==> config.mk <==
export PLATFORM = ihp-sg13g2
export DESIGN_NAME = clock_gate_ctrl
export DESIGN_NICKNAME = d
export VERILOG_FILES = /design/src/rtl/clock_gate_ctrl.sv
export SDC_FILE = /design/constraint.sdc
export NUM_CORES = 1
export LEC_CHECK = 0
export BUFFER_PORTS_ARGS = -buffer_cell sg13g2_buf_2
export CORE_ASPECT_RATIO = 0.75
export CORE_MARGIN = 22
export CORE_UTILIZATION = 40
export CTS_CLUSTER_SIZE = 8
export DETAILED_ROUTE_END_ITERATION = 16
export GPL_ROUTABILITY_DRIVEN = 0
export PLACE_DENSITY = 0.61
export SLEW_MARGIN = 20
export SYNTH_ARGS = -nofsm -noshare
export SYNTH_HDL_FRONTEND = slang
export SYNTH_SLANG_ARGS = --single-unit
==> constraint.sdc <==
create_clock -name clk -period 2.15 [get_ports clk]
set_input_delay 0.1075 -clock clk [delete_from_list [all_inputs] [get_ports clk]]
set_output_delay 0.1075 -clock clk [all_outputs]
set_load 0.005 [all_outputs]
==> src/rtl/clock_gate_ctrl.sv <==
// ---------------------------------------------------------------------------
// clock_gate_ctrl
//
// Purpose:
//   Drives the CE pin of a gated global clock buffer (BUFGCE_1) so that a
//   downstream clock domain only runs while somebody needs it. Requests from
//   NREQ clients and a software force bit are merged. A fixed wake-up settle
//   period elapses before any client is told the clock is good, and an idle
//   hysteresis period elapses before the clock is switched off again. Wake
//   events are counted (saturating) for power profiling. Lives in the
//   always-on clk domain next to the buffer.
//
// Ports:
//   clk        in   1      always-running controller clock
//   reset      in   1      synchronous, active-high reset
//   req        in   NREQ   per-requester clock request (level)
//   force_on   in   1      software override, behaves as a request, never acked
//   ce         out  1      registered clock enable for the buffer CE pin
//   ack        out  NREQ   per-requester grant: gated clock running and stable
//   state      out  2      0=OFF, 1=WAKE, 2=ON, 3=IDLE
//   wake_count out  CNT_W  number of OFF->WAKE transitions, saturating
// ---------------------------------------------------------------------------
module clock_gate_ctrl #(
  parameter int NREQ        = 4,
  parameter int WAKE_CYCLES = 2,
  parameter int IDLE_CYCLES = 16,
  parameter int CNT_W       = 8
) (
  input  logic             clk,
  input  logic             reset,
  input  logic [NREQ-1:0]  req,
  input  logic             force_on,
  output logic             ce,
  output logic [NREQ-1:0]  ack,
  output logic [1:0]       state,
  output logic [CNT_W-1:0] wake_count
);

  typedef enum logic [1:0] {
    StOff  = 2'd0,
    StWake = 2'd1,
    StOn   = 2'd2,
    StIdle = 2'd3
  } state_e;

  // Both settle periods fit in 8 bits; the counter is loaded with the
  // period minus one so that it reads zero in the last cycle of the period.
  localparam logic [7:0] WAKE_LOAD = 8'(WAKE_CYCLES - 1);
  localparam logic [7:0] IDLE_LOAD = 8'(IDLE_CYCLES - 1);

  state_e           state_q, state_d;
  logic [7:0]       cnt_q, cnt_d;
  logic             ce_q, ce_d;
  logic [NREQ-1:0]  ack_q, ack_d;
  logic [CNT_W-1:0] wakeCnt_q, wakeCnt_d;
  logic             anyReq;

  // Next-state logic. The software force bit counts as a request for
  // sequencing purposes but is never reflected on ack. WAKE cannot be
  // aborted, and in IDLE a fresh request always beats the timeout, even in
  // the very last idle cycle.
  always_comb begin
    anyReq    = (|req) | force_on;
    state_d   = state_q;
    cnt_d     = cnt_q;
    wakeCnt_d = wakeCnt_q;

    case (state_q)
      StOff: begin
        if (anyReq) begin
          state_d = StWake;
          cnt_d   = WAKE_LOAD;
          if (wakeCnt_q != '1) begin
            wakeCnt_d = wakeCnt_q + 1'b1;
          end
        end
      end

      StWake: begin
        if (cnt_q == 8'd0) begin
          state_d = StOn;
        end else begin
          cnt_d = cnt_q - 1'b1;
        end
      end

      StOn: begin
        if (!anyReq) begin
          state_d = StIdle;
          cnt_d   = IDLE_LOAD;
        end
      end

      StIdle: begin
        if (anyReq) begin
          state_d = StOn;
        end else if (cnt_q == 8'd0) begin
          state_d = StOff;
        end else begin
          cnt_d = cnt_q - 1'b1;
        end
      end

      default: begin
        state_d = StOff;
      end
    endcase

    // Acks mirror the requests only while we will be in ON next cycle, so
    // the first ON cycle already shows the grants and leaving ON clears them
    // at the same edge. ce is derived from the next state so the buffer
    // enable only moves on OFF->WAKE and IDLE->OFF (or reset).
    ack_d = (state_d == StOn) ? req : '0;
    ce_d  = (state_d != StOff);
  end

  // State and output registers; every output comes straight from a flop so
  // the buffer CE pin never sees a combinational glitch.
  always_ff @(posedge clk) begin
    if (reset) begin
      state_q   <= StOff;
      cnt_q     <= 8'd0;
      ce_q      <= 1'b0;
      ack_q     <= '0;
      wakeCnt_q <= '0;
    end else begin
      state_q   <= state_d;
      cnt_q     <= cnt_d;
      ce_q      <= ce_d;
      ack_q     <= ack_d;
      wakeCnt_q <= wakeCnt_d;
    end
  end

  assign ce         = ce_q;
  assign ack        = ack_q;
  assign state      = state_q;
  assign wake_count = wakeCnt_q;

endmodule
* Word level (Yosys, flattened, before mapping)
Cells that the tools add are included.
Word-level totals: flip-flop bits (word level) 23, input bits 7, output and inout port bits 15, word-level logic and storage cells 35
Operators by class: add/sub/neg operators 2, equal/unequal tests 8, muxes and demuxes 11, bitwise gates (word level) 2, reduce and logical (&&, ||, !) cells 7
Operators with widths (count):
- $mux W8 | 4
- $pmux W8 S4 | 1
- $mux W2 | 5
- $add A8 B1 Y8 const B | 1
- $logic_not A8 Y1 | 1
- $ne A8 B8 Y1 const B | 1
- $pmux W2 S4 | 1
- $sub A8 B1 Y8 const B | 1
- $eq A2 B2 Y1 const B | 3
- $ne A2 B2 Y1 const B | 3
- $reduce_and A3 Y1 | 2
- $reduce_or A4 Y1 | 1
- $eq A2 B1 Y1 const B | 1
- $logic_not A2 Y1 | 1
- $reduce_bool A2 Y1 | 1
- $reduce_or A2 Y1 | 1
- $not A1 Y1 | 1
- $or A1 B1 Y1 | 1

* Longest topological paths before layout
Gate-level depths: netlist of run 1.
depth after elaboration 7, mapped depth 5, depth with buffers taken out 5

* Worst setup path after synthesis of run 1
OpenSTA, ideal clock, no wires.
path kind reg-to-reg, start point register state_q[0], in the netlist state[0], end point register wakeCnt_q[5], in the netlist wake_count[5], library setup time 0.138 ns, arrival time 0.859 ns, required time 2.012 ns, setup slack 1.153 ns, stages on the path, launching flop included 6, buffers on the path 0, clock period less this slack 0.997 ns, cell sequence dfrbpq_1 nor2_1 o21ai_1 nor3_1 nand2_1 a221oi_1
On the way: cells in the longest elaborated chain, start to end 2
RTL lines:
- start, declared | RTL line 51 | state_e state_q, state_d;
- start signal, assigned | RTL line 121 | state_q <= StOff;
- start signal, assigned | RTL line 127 | state_q <= state_d;
- $logic_not A2 Y1 | RTL line 68 | case (state_q)
- $reduce_and A3 Y1 (no source line)
- end signal, assigned | RTL line 131 | wakeCnt_q <= wakeCnt_d;
- end, declared | RTL line 55 | logic [CNT_W-1:0] wakeCnt_q, wakeCnt_d;
No other way between the ends. A chain may end at the register's enable or synchronous reset.

* Worst setup path in the final report of run 1
start point register cnt_q[4], end point register ack_q[3], in the netlist ack[3]
On the way: cells in the longest elaborated chain, start to end 7, elaborated cells between the ends (all ways) 8, those cells by class 1 x eq/ne; 4 x mux; 1 x bitwise; 2 x reduce/logical
RTL lines:
- start, declared | RTL line 52 | logic [7:0] cnt_q, cnt_d;
- start signal, assigned | RTL line 128 | cnt_q <= cnt_d;
- $logic_not A8 Y1 (*) | RTL line 80, 97
- $mux W2 | RTL line 97 | end else if (cnt_q == 8'd0) begin
- $mux W2 | RTL line 95 | if (anyReq) begin
- $pmux W2 S4 (*) | RTL line 68
- $eq A2 B2 Y1 (*) | RTL line 113 | ack_d = (state_d == StOn) ? req : '0;
- $not A1 Y1 (no source line) (*)
- $reduce_or A2 Y1 (no source line) (*)
- end signal, assigned | RTL line 130 | ack_q <= ack_d;
- end, declared | RTL line 54 | logic [NREQ-1:0] ack_q, ack_d;
Every way passes the cells marked *; elsewhere a longest branch is shown, timed or not.

==> results by group, run 1 <==
Floorplanning
  – Die height: 107.1 um
  – Rows: 16
  – Core region area: 0.005080 mm^2
  – I/O Pins: 22
  – Initial Utilization: 41.82%
  – Tap Count: 0
  – Die area: 0.01373 mm^2
  – Die width: 128.2 um

Worst hold path
  – Hold_sp: req[1]
  – Worst hold path type: in2reg

Global routing
  – Initial antenna violation count: 0
  – Largest net degree at the start of global routing: 9
  – First-pass GRT wire length: 5774 um
  – Grt total ovfl: 0
  – Gr usage total: 4.017%
  – Vias in the first global route: 969

Synthesis
  – Flops & latches, synth: 23
  – Register area share after synthesis: 53.03%
  – Commonest cells in the netlist: 23 x dfrbpq_1, 20 x nor2_1, 11 x inv_1, 11 x o21ai_1, 10 x a21oi_1
  – Post-synthesis cell type count: 22
  – Syn Area/Cell: 15.97 um^2
  – Top cell type by total area after synthesis: dfrbpq_1
  – Most frequent cell after synthesis: dfrbpq_1
  – YS warnings: 1
  – Main synth FF type: dfrbpq_1
  – Synthesized area: 0.002125 mm^2
  – Synth top area share: 53.03%
  – Gate Count Post-Synth: 133
  – Area contributors post-synth: dfrbpq_1 53%, nor2_1 6.8%, o21ai_1 4.7%

Drt
  – DR vias: 999
  – Drt initial violations: 70
  – DR WL Metal3: 1741 um
  – Metal4 wire len: 33 um
  – Residual DRC: 0
  – Routed WL: 3610 um
  – Metal2 wire length: 1829 um
  – Wire length per cell: 19.62 um
  – Via density: 5.429
  – Post-route antenna net violation count: 0
  – First-pass iteration count of the detailed router: 4

Clocking
  – Clk sinks: 23
  – CTS Buf Count: 5
  – Clock root buffer: buf_4
  – CTS resizes: 0
  – Clock Path Buffers: 2
  – Post-CTS Setup Repair Bufs: 0
  – CTS tree: done
  – CTS H-tree depth: 2
  – Clock slew at reported path FFs: 0.04 ns
  – Clock network latency to the later pin of the worst-skew pair: 0.20 ns
  – Hold-fix buffers, CTS: 0

Power
  – Peak supply drop: 2426 uV
  – Final Power: 1199 uW
  – LEAKAGE: 0.1656 uW
  – Power Dens Cells: 467.1 mW/mm^2

Setup path
  – Crit path from: cnt_q[4]$_SDFFE_PP0P_
  – CP max FO: 5
  – R2R Path End: ack[3]$_SDFF_PP0_
  – Crit path capture type: register
  – Worst Path Arrival: 1.23 ns
  – CP max stage delay: 0.30 ns
  – Worst setup path category: reg2reg
  – Critical path's slowest cell: nor4_1
  – Critical path depth: 5
  – End of the critical path: ack[3]$_SDFF_PP0_
  – Startpoint types: register
  – Crit-path most repeated cell: nor2_1
  – Worst-path cell chain: nor4_1, and3_1, nor2_1, nor2_1, and2_1
  – Worst path top cell family by delay: simple AND/OR/NAND/NOR gates
  – FF-to-FF Start: cnt_q[4]$_SDFFE_PP0P_
  – R2R cell count: 5
  – WP buf/inv: 0
  – CP required: 2.23 ns
  – Reg2reg setup slack: 1.0 ns

Cells and area
  – Non-filler cells, final: 184
  – Nets: 192
  – Area grow syn2layout: 20.84%
  – Filler cells: 304
  – Share of layout cells above drive strength 1: 14.67%
  – # diodes: 0
  – Sequential cell area: 0.001127 mm^2
  – Area of the multi-input gates: 916.3 um^2

STA
  – Min Tclk post-route: 1.151 ns
  – Final setup margin: 0.9991 ns
  – Final hold vios: 0
  – RSZ-0062 raised after global routing: no
  – Final TNS setup: 0 ns
  – Setup violations, final: 0
  – Hold WS: 0.07141 ns
  – Skew final: 0.002484 ns
  – Pins Over Slew Limit: 0
  – Fmax: 868.9 MHz
  – Slew HR: 84.50%
  – Pins over their fanout limit: 0
  – Final period utilization: 53.53%
  – Worst Tran Pin Value: 0.3886 ns

Placement
  – Dpl ws: 1.006 ns
  – Port bufs: 21
  – Dpl cells: 178
  – Dpl hpwl: 2874 um

Job
  – Number of max-cap violations: 0

Status
  – Outcome: finished clean
==> sequential cells by signal, indices dropped and copies added, names as in the netlist <==
register,flops
ce,1
cnt_q,8
state,2
wake_count,8
ack,4
==> routing by layer <==
layer	track usage [%]	part of all wire, %
Metal2	10.15	51
Metal5	0	0.17
Metal4	0	0.91
Metal3	6.427	48
==> where the power goes <==
part / internal [uW] / switching [uW] / total [uW]
Combinational: 120 / 177 / 298
Clock: 87.0 / 90.1 / 177
Sequential: 681 / 43.2 / 724
Total: 888 / 311 / 1200
==> how the worst min path moves through the flow <==
| stage | end | cells past startpoint |
|---|---|---|
| after floorplan | ack[0]$_SDFF_PP0_ | 1 |
| after detailed placement | ack[1]$_SDFF_PP0_ | 2 |
| after CTS | ack[1]$_SDFF_PP0_ | 2 |
| after global placement | ack[0]$_SDFF_PP0_ | 2 |
| final | ack[1]$_SDFF_PP0_ | 2 |
| after global routing | ack[0]$_SDFF_PP0_ | 2 |
==> layout make-up <==
cell class                      count  share of cell area, %
Sequential cell                    23                  43.89
Clock buffer                        5                  2.827
Tie cell                           23                  6.502
Clock inverter                      1                 0.2120
Timing Repair Buffer               25                  8.551
Multi-Input combinational cell     96                  35.69
Inverter                           11                  2.332
==> worst reg2reg max path, stage delays in order (launching register included) <==
cell and delay [ns]:
dfrbpq_1 0.21, nor4_1 0.30, and3_1 0.23, nor2_1 0.06, nor2_1 0.12, and2_1 0.12
==> layout by cell type (no fill, tap or decap) <==
| master | netlist | final |
|---|---|---|
| nor2b_1 | 4 | 4 |
| buf_1 | 2 | 4 |
| a21o_1 | 2 | 2 |
| nor4_2 | 1 | 1 |
| a22oi_1 | 1 | 1 |
| a21oi_1 | 10 | 10 |
| a221oi_1 | 1 | 1 |
| inv_1 | 11 | 12 |
| nor2_1 | 20 | 20 |
| and2_1 | 5 | 5 |
| buf_4 | 0 | 5 |
| xnor2_1 | 5 | 5 |
| nand4_1 | 3 | 3 |
| nor3_1 | 8 | 8 |
| nor4_1 | 7 | 7 |
| o21ai_1 | 11 | 11 |
| and3_1 | 3 | 3 |
| buf_2 | 0 | 21 |
| or4_1 | 2 | 2 |
| nand2_1 | 7 | 7 |
| nand3_1 | 5 | 5 |
| dfrbpq_1 | 23 | 23 |
| tiehi | 1 | 23 |
| nand2b_1 | 1 | 1 |
==> metrics by stage <==
stage / area [um^2] / utilization (%)
global route: 2567 / 50.54
detailed placement: 2489 / 49.00
floorplan: 2284 / -
CTS: 2567 / 50.54
global placement: 2489 / 49.00
finish: 2567 / 50.54
==> cells by family after synthesis <==
group	synth area share, %
buf+inv	3.501
flops	53.03
xor+xnor	3.416
compound gates	11.36
simple gates	28.35
other cells	0.3416
Power figures use the tool's default switching activity.
==> run 2, diff against run 1 <==
--- a/config.mk
+++ b/config.mk
@@ -5,6 +5,7 @@
 export SDC_FILE = /design/constraint.sdc
 export NUM_CORES = 1
 export LEC_CHECK = 0
+export ABC_AREA = 1
 export BUFFER_PORTS_ARGS = -buffer_cell sg13g2_buf_2
 export CORE_ASPECT_RATIO = 0.75
 export CORE_MARGIN = 22
@@ -12,7 +13,7 @@
 export CTS_CLUSTER_SIZE = 8
 export DETAILED_ROUTE_END_ITERATION = 16
 export GPL_ROUTABILITY_DRIVEN = 0
-export PLACE_DENSITY = 0.61
+export PLACE_DENSITY = 0.63
 export SLEW_MARGIN = 20
 export SYNTH_ARGS = -nofsm -noshare
 export SYNTH_HDL_FRONTEND = slang
==> constraint.sdc (replaced) <==
create_clock -name clk -period 1 [get_ports clk]
set_input_delay 0.05 -clock clk [delete_from_list [all_inputs] [get_ports clk]]
set_output_delay 0.05 -clock clk [all_outputs]
set_load 0.005 [all_outputs]
==> run 2 against run 1 <==
  * Final cell count grew 26%
  * Worst hold slack lost 0.046 ns
  * Combinational power grew to 4.8 times the previous value
  * The flow now finishes with violations (setup timing)
==> results by group, run 2 <==
Setup path
  – Critical path's slowest cell: dfrbpq_2
  – Crit path capture type: register
  – Crit-path most repeated cell: nand3_1
  – Worst-path cell chain: nor2_2, nand4_1, nor3_2, buf_2, nand3_1, nand3_1, buf_4, nand2b_1
  – Worst Path Arrival: 1.16 ns
  – CP max stage delay: 0.19 ns
  – CP required: 1.08 ns
  – Startpoint types: register
  – CP max FO: 6
  – Worst setup path category: reg2reg

Power
  – Peak supply drop: 14010 uV
  – Power Dens Cells: 1177 mW/mm^2
  – Final Power: 3471 uW
  – LEAKAGE: 0.1454 uW

STA
  – Setup violations, final: 14
  – Final period utilization: 108.1%
  – Final setup margin: -0.08147 ns
  – Pins over their fanout limit: 0
  – Skew final: 0.006692 ns
  – Final hold vios: 0
  – Min Tclk post-route: 1.081 ns
  – Worst Tran Pin Value: 0.1673 ns
  – RSZ-0062 raised after global routing: yes
  – Slew HR: 93.33%
  – Fmax: 924.7 MHz
  – Pins Over Slew Limit: 0

Global routing
  – Largest net degree at the start of global routing: 9
  – Gr busiest metal: Metal2
  – Vias in the first global route: 1132
  – Grt total ovfl: 0
  – Gr usage total: 4.476%
  – Metal2 usage: 12.22%
  – Metal3 Use GR: 6.427%
  – Initial antenna violation count: 0
  – GRT Metal4 Usage: 0.07148%
  – First-pass GRT wire length: 6660 um

Clocking
  – Clock Path Buffers: 2
  – CTS Buf Count: 5
  – Clk sinks: 23
  – Clock root buffer: buf_4
  – Clock network latency to the later pin of the worst-skew pair: 0.20 ns
  – Clock slew at reported path FFs: 0.04 ns
  – Hold-fix buffers, CTS: 0
  – CTS tree: done
  – CTS H-tree depth: 2

Cells and area
  – Sequential cell area: 0.001132 mm^2
  – # diodes: 0
  – Share of layout cells above drive strength 1: 27.16%
  – Nets: 238
  – Final Core Density: 58.37%
  – Commonest non-fill, non-tap cell in the layout: buf_1
  – Area grow syn2layout: 39.37%
  – Filler cells: 280
  – Non-filler cells, final: 232
  – Commonest non-fill, non-tap cells in the layout: 34 x buf_1, 23 x tiehi, 23 x buf_2
  – Area of the multi-input gates: 936.2 um^2

Synthesis
  – Post-synthesis cell type count: 22
  – Main synth FF type: dfrbpq_1
  – Top cell type by total area after synthesis: dfrbpq_1
  – Flops & latches, synth: 23
  – Post-synthesis mux area share: 0%
  – Register area share after synthesis: 53.26%
  – Main combinational cell family by area after synthesis: simple AND/OR/NAND/NOR gates
  – Area contributors post-synth: dfrbpq_1 53%, nand2_1 9.9%, nor2_1 6.5%
  – Post-synthesis simple-gate area fraction: 30.87%
  – Synthesized area: 0.002116 mm^2
  – Gate Count Post-Synth: 145
  – Syn Area/Cell: 14.59 um^2
  – Commonest cells in the netlist: 29 x nand2_1, 23 x dfrbpq_1, 19 x nor2_1
  – Synth top area share: 53.26%
  – Most frequent cell after synthesis: nand2_1
  – YS warnings: 1
  – Post-synthesis compound-gate area fraction: 9.005%
  – XOR/XNOR Fraction of Synth Area: 0.6861%

Job
  – Number of max-cap violations: 0

Status
  – Violated checks: setup timing
  – Outcome: finished, violations left

Floorplanning
  – Initial Utilization: 41.88%
  – Rows: 16
  – I/O Pins: 22
  – Tap Count: 0
  – Die area: 0.01369 mm^2
  – Core region area: 0.005051 mm^2
  – Die height: 107.0 um
  – Die width: 128.0 um

Drt
  – Routed WL: 4153 um
  – First-pass iteration count of the detailed router: 4
  – DR vias: 1166
  – Drt initial violations: 90
  – Via density: 5.026
  – Wire length per cell: 17.90 um
  – Residual DRC: 0
  – Post-route antenna net violation count: 0

Placement
  – Port bufs: 21
  – Dpl cells: 216
  – Dpl ws: -0.06412 ns
  – Dpl hpwl: 3148 um

Worst hold path
  – Worst hold path type: in2reg
==> run 2: cell types whose count changed in the layout (fill, tap and decap cells not counted), sizes merged, moves of 3 or more <==
cell,delta
and2,-4
buf,+35
xnor2,-5
a21oi,+3
inv,+9
nand2,+25
nor4,-8
o21ai,-3
==> run 2: kinds of logic (layout without fill, tap and decap cells) <==
logic type	after synthesis	after routing
compound gates	21	21
xor+xnor	1	1
buf+inv	21	86
flops	23	23
other cells	1	23
simple gates	78	78
==> run 2: stage by stage <==
step	hold WS, ns	setup TNS [ns]	instance area [um^2]
2_1_floorplan	0.1027	-0.06784	2281
6_report	0.02556	-0.7164	2948
5_1_grt	0.01799	-2.353	2948
3_3_place_gp	0.2223	-0.1047	2694
4_1_cts	0.01640	-0.4333	2870
3_5_place_dp	0.2240	-0.5868	2694
==> run 2: cell type report <==
type	count	area share, %
sequential	23	38.40
clock buffer	7	2.954
multi-input combinational	100	31.75
timing repair buffer	58	17.05
clock inverter	1	0.1846
tie	23	5.662
inverter	20	4.000
==> run 2: power by group <==
group	internal [uW]	switching [uW]
clock network	210	207
logic	645	788
registers	1540	80.6
total	2390	1080
==> run 2: per-layer routing <==
metal   part of all wire (%)  routed length, um  vias to the layer above
Metal5                     0                  0                        -
Metal1                     -                  -                      631
Metal3                    39               1634                       37
Metal2                    57               2359                      498
Metal4                   3.8                159                        0
==> run 2: path summary, 6_finish.rpt <==
check	start	endpoint	slack [ns]	cells past startpoint
worst max-delay path	cnt_q[0]$_SDFFE_PP0P_	ce$_SDFF_PP0_	-0.08	8
worst min register to register	cnt_q[7]$_SDFFE_PP0P_	cnt_q[7]$_SDFFE_PP0P_	0.28	1
worst min-delay path	req[3]	ack[3]$_SDFF_PP0_	0.03	3
worst max register to register	cnt_q[0]$_SDFFE_PP0P_	ce$_SDFF_PP0_	-0.08	8
==> run 2: critical path: cells and delay by family, from the launching register on <==
kind / cells / cell delay [ns]
AND/OR/NAND/NOR: 6 / 0.54
buffers and inverters: 2 / 0.23
flip-flops: 1 / 0.19
==> run 2: repair_timing <==
item                                    4_1_cts  5_1_grt
pin swaps                                     4        4
endpoints found under the setup margin       21       23
setup buffers                                 4        6
resized for setup                            13       10
